<file path="config.mk">
export PLATFORM = asap7
export DESIGN_NAME = imem_loader
export DESIGN_NICKNAME = d
export VERILOG_FILES = /design/src/rtl/imem_loader_pkg.sv /design/src/rtl/imem_ram.sv /design/src/rtl/imem_loader.sv
export SDC_FILE = /design/constraint.sdc
export NUM_CORES = 2
export LEC_CHECK = 0
export ABC_AREA = 0
export BUFFER_PORTS_ARGS = -buffer_cell BUFx2_ASAP7_75t_R
export CAP_MARGIN = 20
export CORE_UTILIZATION = 42
export CORNER = TC
export CTS_BUF_LIST = BUFx16f_ASAP7_75t_R
export CTS_CLUSTER_SIZE = 30
export DETAILED_ROUTE_END_ITERATION = 7
export PLACE_DENSITY = 0.64
export SYNTH_ARGS = -nofsm -noshare
export SYNTH_HDL_FRONTEND = slang
export SYNTH_SLANG_ARGS = --single-unit
</file>
<file path="constraint.sdc">
# times in ps, capacitances in fF
create_clock -name clk -period 380 [get_ports clk]
set_input_delay 38 -clock clk [delete_from_list [all_inputs] [get_ports clk]]
set_output_delay 38 -clock clk [all_outputs]
set_load 2 [all_outputs]
</file>
<file path="src/rtl/imem_loader_pkg.sv">
// imem_loader_pkg: shared sizes and LOAD/RUN state encoding for the instruction-memory loader.
package imem_loader_pkg;
    localparam int IMEM_DEPTH = 256;
    localparam int IMEM_AW    = 8;
    localparam int INST_W     = 9;
    localparam int CNT_W      = IMEM_AW + 1;
    typedef enum logic {LOAD = 1'b0, RUN = 1'b1} state_t;
endpackage

</file>
<file path="src/rtl/imem_ram.sv">
// imem_ram: 256x9 program store, synchronous write, asynchronous read.
module imem_ram
    import imem_loader_pkg::*;
(
    input  logic              clk,
    input  logic              we,
    input  logic [IMEM_AW-1:0] waddr,
    input  logic [INST_W-1:0]  wdata,
    input  logic [IMEM_AW-1:0] raddr,
    output logic [INST_W-1:0]  rdata
);
    logic [INST_W-1:0] mem [IMEM_DEPTH];
    always_ff @(posedge clk)
        if (we) mem[waddr] <= wdata;
    assign rdata = mem[raddr];
endmodule

</file>
<file path="src/rtl/imem_loader.sv">
// imem_loader: streams a program into imem_ram while holding the core in reset, then serves fetches.
// Optional IMEM_CHECKSUM_EN adds a running XOR of accepted words on port cksum.
module imem_loader
    import imem_loader_pkg::*;
(
    input  logic               clk,
    input  logic               rst,
    input  logic               load_valid,
    input  logic [INST_W-1:0]  load_data,
    input  logic               load_last,
    output logic               load_ready,
    input  logic               reload,
    input  logic [IMEM_AW-1:0] pc,
    output logic [INST_W-1:0]  inst,
    output logic               core_rst,
    output logic [CNT_W-1:0]   word_count
`ifdef IMEM_CHECKSUM_EN
    ,
    output logic [INST_W-1:0]  cksum
`endif
);
    state_t state, state_nx;
    logic [IMEM_AW-1:0] wr_addr, last_addr;
    logic [CNT_W-1:0] cnt;
    logic [INST_W-1:0] rdata;
    logic hs, fin, restart;
    assign load_ready = state == LOAD && !rst;
    assign core_rst   = rst || state == LOAD;
    assign hs         = load_valid && load_ready;
    // The word at the top address ends the load even without load_last.
    assign fin        = hs && (load_last || wr_addr == '1);
    assign restart    = state == RUN && reload;
    assign word_count = rst ? '0 : cnt;
    assign inst       = (!rst && state == RUN && pc <= last_addr) ? rdata : '0;
    always_ff @(posedge clk)
        state <= rst ? LOAD : state_nx;
    always_comb begin
        state_nx = state;
        if (state == LOAD && fin) state_nx = RUN;
        if (restart) state_nx = LOAD;
    end
    always_ff @(posedge clk) begin
        if (rst || restart) begin
            wr_addr <= '0;
            cnt     <= '0;
        end else if (hs) begin
            wr_addr <= wr_addr + IMEM_AW'(wr_addr != '1);
            cnt     <= cnt + CNT_W'(1);
        end
        if (rst) last_addr <= '0;
        else if (fin) last_addr <= wr_addr;
    end
`ifdef IMEM_CHECKSUM_EN
    always_ff @(posedge clk)
        if (rst || restart) cksum <= '0;
        else if (hs) cksum <= cksum ^ load_data;
`endif
    imem_ram u_ram (
        .clk   (clk),
        .we    (hs),
        .waddr (wr_addr),
        .wdata (load_data),
        .raddr (pc),
        .rdata (rdata)
    );
endmodule

</file>
==> implementation parameters <==
Parameter                              Value

Synth
  Post-synthesis cell area    1570 um^2
  Cell count after synthesis    12200
  Post-synth ARST share    0%
  Yosys Warn Count    1
  Number of synthesized register bits    2330
  Mapped Nets    12300
  Unique masters post-synth    42
  Mapped Avg Cell Area    0.129 um^2
  Part of the Yosys area used for sequential elements    43.2%
  Most frequently used flop master after synthesis    DFFHQNx1

Floorplan
  Rows    226
  IO Pins    42
  Core area    3730 um^2
  Initial core utilization    42.2%
  Vertical die dimension    63.2 um
  Overall die area    4000 um^2
  Floorplan die width    63.2 um

Place
  Number of buffers inserted by port buffering    41
  Placed instance count    12700
  Placed wire-length estimate after detailed placement    28.2 mm
  Cell area after placement    1610 um^2
  Final weighted congestion in routability-driven placement    0.595

Clocking
  Worst-skew pair later-pin latency    117 ps
  TritonCTS Buffers    136
  TritonCTS clock tree    built
  Worst-path clk slew    17 ps
  Number of clock sinks    2330
  Clock root buffer    BUFx16f
  CTS H-Tree Depth    4
  Maximum buffer depth of the clock tree    4

Final layout
  Share of cells above drive strength 1    23.8%
  Layout Utilization    44.8%
  Diodes inserted    0
  Final cell area excluding filler cells    1670 um^2
  Filler-free cell count of the finished design    13000
  Number of nets in the final layout    12200
  Layout fillers    17100
  Area growth, synth to finish    6.37%

GRT
  Sum of overflow across all layers after global routing    0
  Layer with the highest usage after global routing    M2
  M4 track demand over resource in global routing    3.32%
  M2 track demand over resource    29.5%
  Global routing M3 resource utilization    24.7%
  Number of global-route vias before repair    95900
  Largest net degree at the start of global routing    77
  Global router's overall resource usage    12.2%
  Wire length of the first global-routing pass    60.2 mm

Worst setup path
  Largest stage delay, worst path    77 ps
  Worst-path cell with the longest stage delay    OA211x2
  R2r worst-path depth    7
  Type of the setup path with the least slack    in -> out
  Crit path arrival time    503 ps
  Critical path depth in cells    10
  CP Capture Type    output pin
  Worst endpoint required time    342 ps
  Worst R2R Setup Slack    5 ps
  Peak fanout along the critical path    51
  Crit start category    input port
  Worst path most repeated cell    OA211x2
  Worst R2R Start    wr_addr[0]
  Destination of the critical timing path    inst[4]
  Buffer and inverter count on the worst path    4
  CP delay by family, top    compound AO/OA/AOI/OAI gates
  Critical path, cell by cell    BUFx12f > BUFx6f > BUFx10 > OA211x2 > OA33x2 > AO32x1 > OA211x2 > OA22x2 > OA211x2 > BUFx6f
  Launch point of the worst path    pc[0]
  Reg2Reg Capture Point    u_ram.mem[121][2]

Routing
  Residual DRC    0
  Routed wire length    42.3 mm
  Routed WL per cell    3.26 um
  Pre-antenna DRT Iters    5
  Overall via count from detail_route    111000
  Detail Route Antenna Nets    0
  Number of vias per cell after detailed routing    8.56
  DRC violation total after the first TritonRoute iteration    2895

STA
  Fin Clk Skew    14.6 ps
  Final slew viol count    0
  Max Clk Rate    1850 MHz
  Slew at the pin closest to its max-slew limit    242 ps
  RSZ-0062 raised after global routing    yes
  Final worst path period share    142%
  Count of endpoints failing setup in the final report    9
  Final setup margin    -161 ps
  Max-slew headroom at the worst pin    24.4%
  Number of hold violations in the final report    0
  Crit path time final    541 ps

Status
  Violated checks    setup timing
  Outcome    complete, but fails checks

Run
  Reported max-cap violation count    0

Pwr
  Design Power    14.0 mW
  PwrDens    8340 nW/um^2
  IR drop worst, VDD    4.30 mV
  Cell leakage power    1630 nW

Min path
  Min-Delay Path Class    in -> reg
## flip-flops by register name, summed over array words and instances (netlist names)
register,count
cnt,9
last_addr,8
u_ram.mem,2304
wr_addr,8
state,1
## logic make-up after synthesis
logic type      synth area share [%]
fa+ha+maj                     0.0167
compound gates                  25.9
buf+inv                         7.42
xor+xnor                      0.0408
flops                           43.2
simple gates                    23.4
## metal layers
metal	wire (um)	share of wire, %
M7	0	0
M6	5	0.012
M5	876	2.1
M4	5300	13
M3	20200	48
M2	15900	38
## what timing repair did
item	in CTS	in global routing
endpoints found under the setup margin	41	103
gates resized for setup	27	41
cloned	0	4
setup buffers	21	18
endpoints found under the hold margin	605	0
hold buffers	45	0
pin swaps	37	17
## worst reg2reg max path: cells and delay by family (launching register included)
kind	cells	stage delay, ps
simple gates	3	142
flops	1	76
compound gates	1	24
buf+inv	3	120
## how the worst min path moves through the flow
stage	from	to	slack (ps)	cells after the start
2_1_floorplan	u_ram.mem[233][4]	u_ram.mem[233][4]	51	1
3_3_place_gp	u_ram.mem[233][4]	u_ram.mem[233][4]	54	1
3_5_place_dp	u_ram.mem[233][4]	u_ram.mem[233][4]	56	1
4_1_cts	load_data[3]	u_ram.mem[40][3]	0.3	5
5_1_grt	load_last	last_addr[3]	11	5
6_report	load_last	last_addr[3]	18	5
## stage by stage
stage | setup WS, ps | TNS, ps | hold slack [ps]
finish | -161 | -1244 | 18.4
global route | -152 | -1241 | 10.6
CTS | -156 | -1256 | 0.273
detailed placement | -136 | -1119 | 55.7
global placement | -138 | -1155 | 53.7
floorplan | 9.67 | 0 | 50.6
## power breakdown
group | switching, mW | leakage (nW) | internal (mW)
sequential | 0.0227 | 494 | 7.29
clock | 2.68 | 80.9 | 2.74
combinational | 0.714 | 1060 | 0.512
total | 3.42 | 1630 | 10.5
## synth_stat cells, drive strengths merged (3+ instances only)
| master | count | area share [%] |
|---|---|---|
| AOI21 | 20 | 0.15 |
| OAI22 | 6 | 0.056 |
| NAND2 | 711 | 4.0 |
| OR3 | 73 | 0.41 |
| OA211 | 748 | 5.5 |
| INV | 492 | 1.4 |
| OA22 | 3 | 0.028 |
| AO22 | 3 | 0.025 |
| NOR2 | 2284 | 13 |
| OA33 | 68 | 0.63 |
| OR4 | 106 | 0.69 |
| OA221 | 8 | 0.12 |
| AO221 | 40 | 0.37 |
| OA21 | 39 | 0.25 |
| BUF | 1236 | 6.0 |
| OA222 | 7 | 0.078 |
| AND3 | 281 | 1.6 |
| XNOR2 | 3 | 0.031 |
| OR2 | 354 | 2.0 |
| AND2 | 351 | 2.1 |
| OAI21 | 129 | 0.96 |
| DFFHQN | 2330 | 43 |
| AO32 | 17 | 0.13 |
| AO33 | 43 | 0.40 |
| AND4 | 9 | 0.058 |
| AOI211 | 216 | 2.4 |
| AO21 | 2642 | 15 |
## layout by cell type (no fill, tap or decap), types with 276 or more instances in the layout
cell type / count
AND2x2: 305
AND3x1: 276
AO21x1: 2638
BUFx3: 579
BUFx6f: 379
DFFHQNx1: 2330
INVx1: 508
NAND2x1: 711
NOR2x1: 2282
OA211x2: 748
OR2x2: 354
## layout make-up
| type | count | area, um^2 | area share (%) |
|---|---|---|---|
| timing repair buffer | 1066 | 120 | 7.19 |
| multi-input combinational | 8172 | 778 | 46.5 |
| inverter | 492 | 21.9 | 1.31 |
| tap | 680 | 19.8 | 1.18 |
| clock buffer | 147 | 47.2 | 2.82 |
| timing repair inverter | 1 | 0.146 | 0.00871 |
| sequential | 2330 | 679 | 40.6 |
| clock inverter | 89 | 6.94 | 0.415 |
Power figures use the tool's default switching activity.
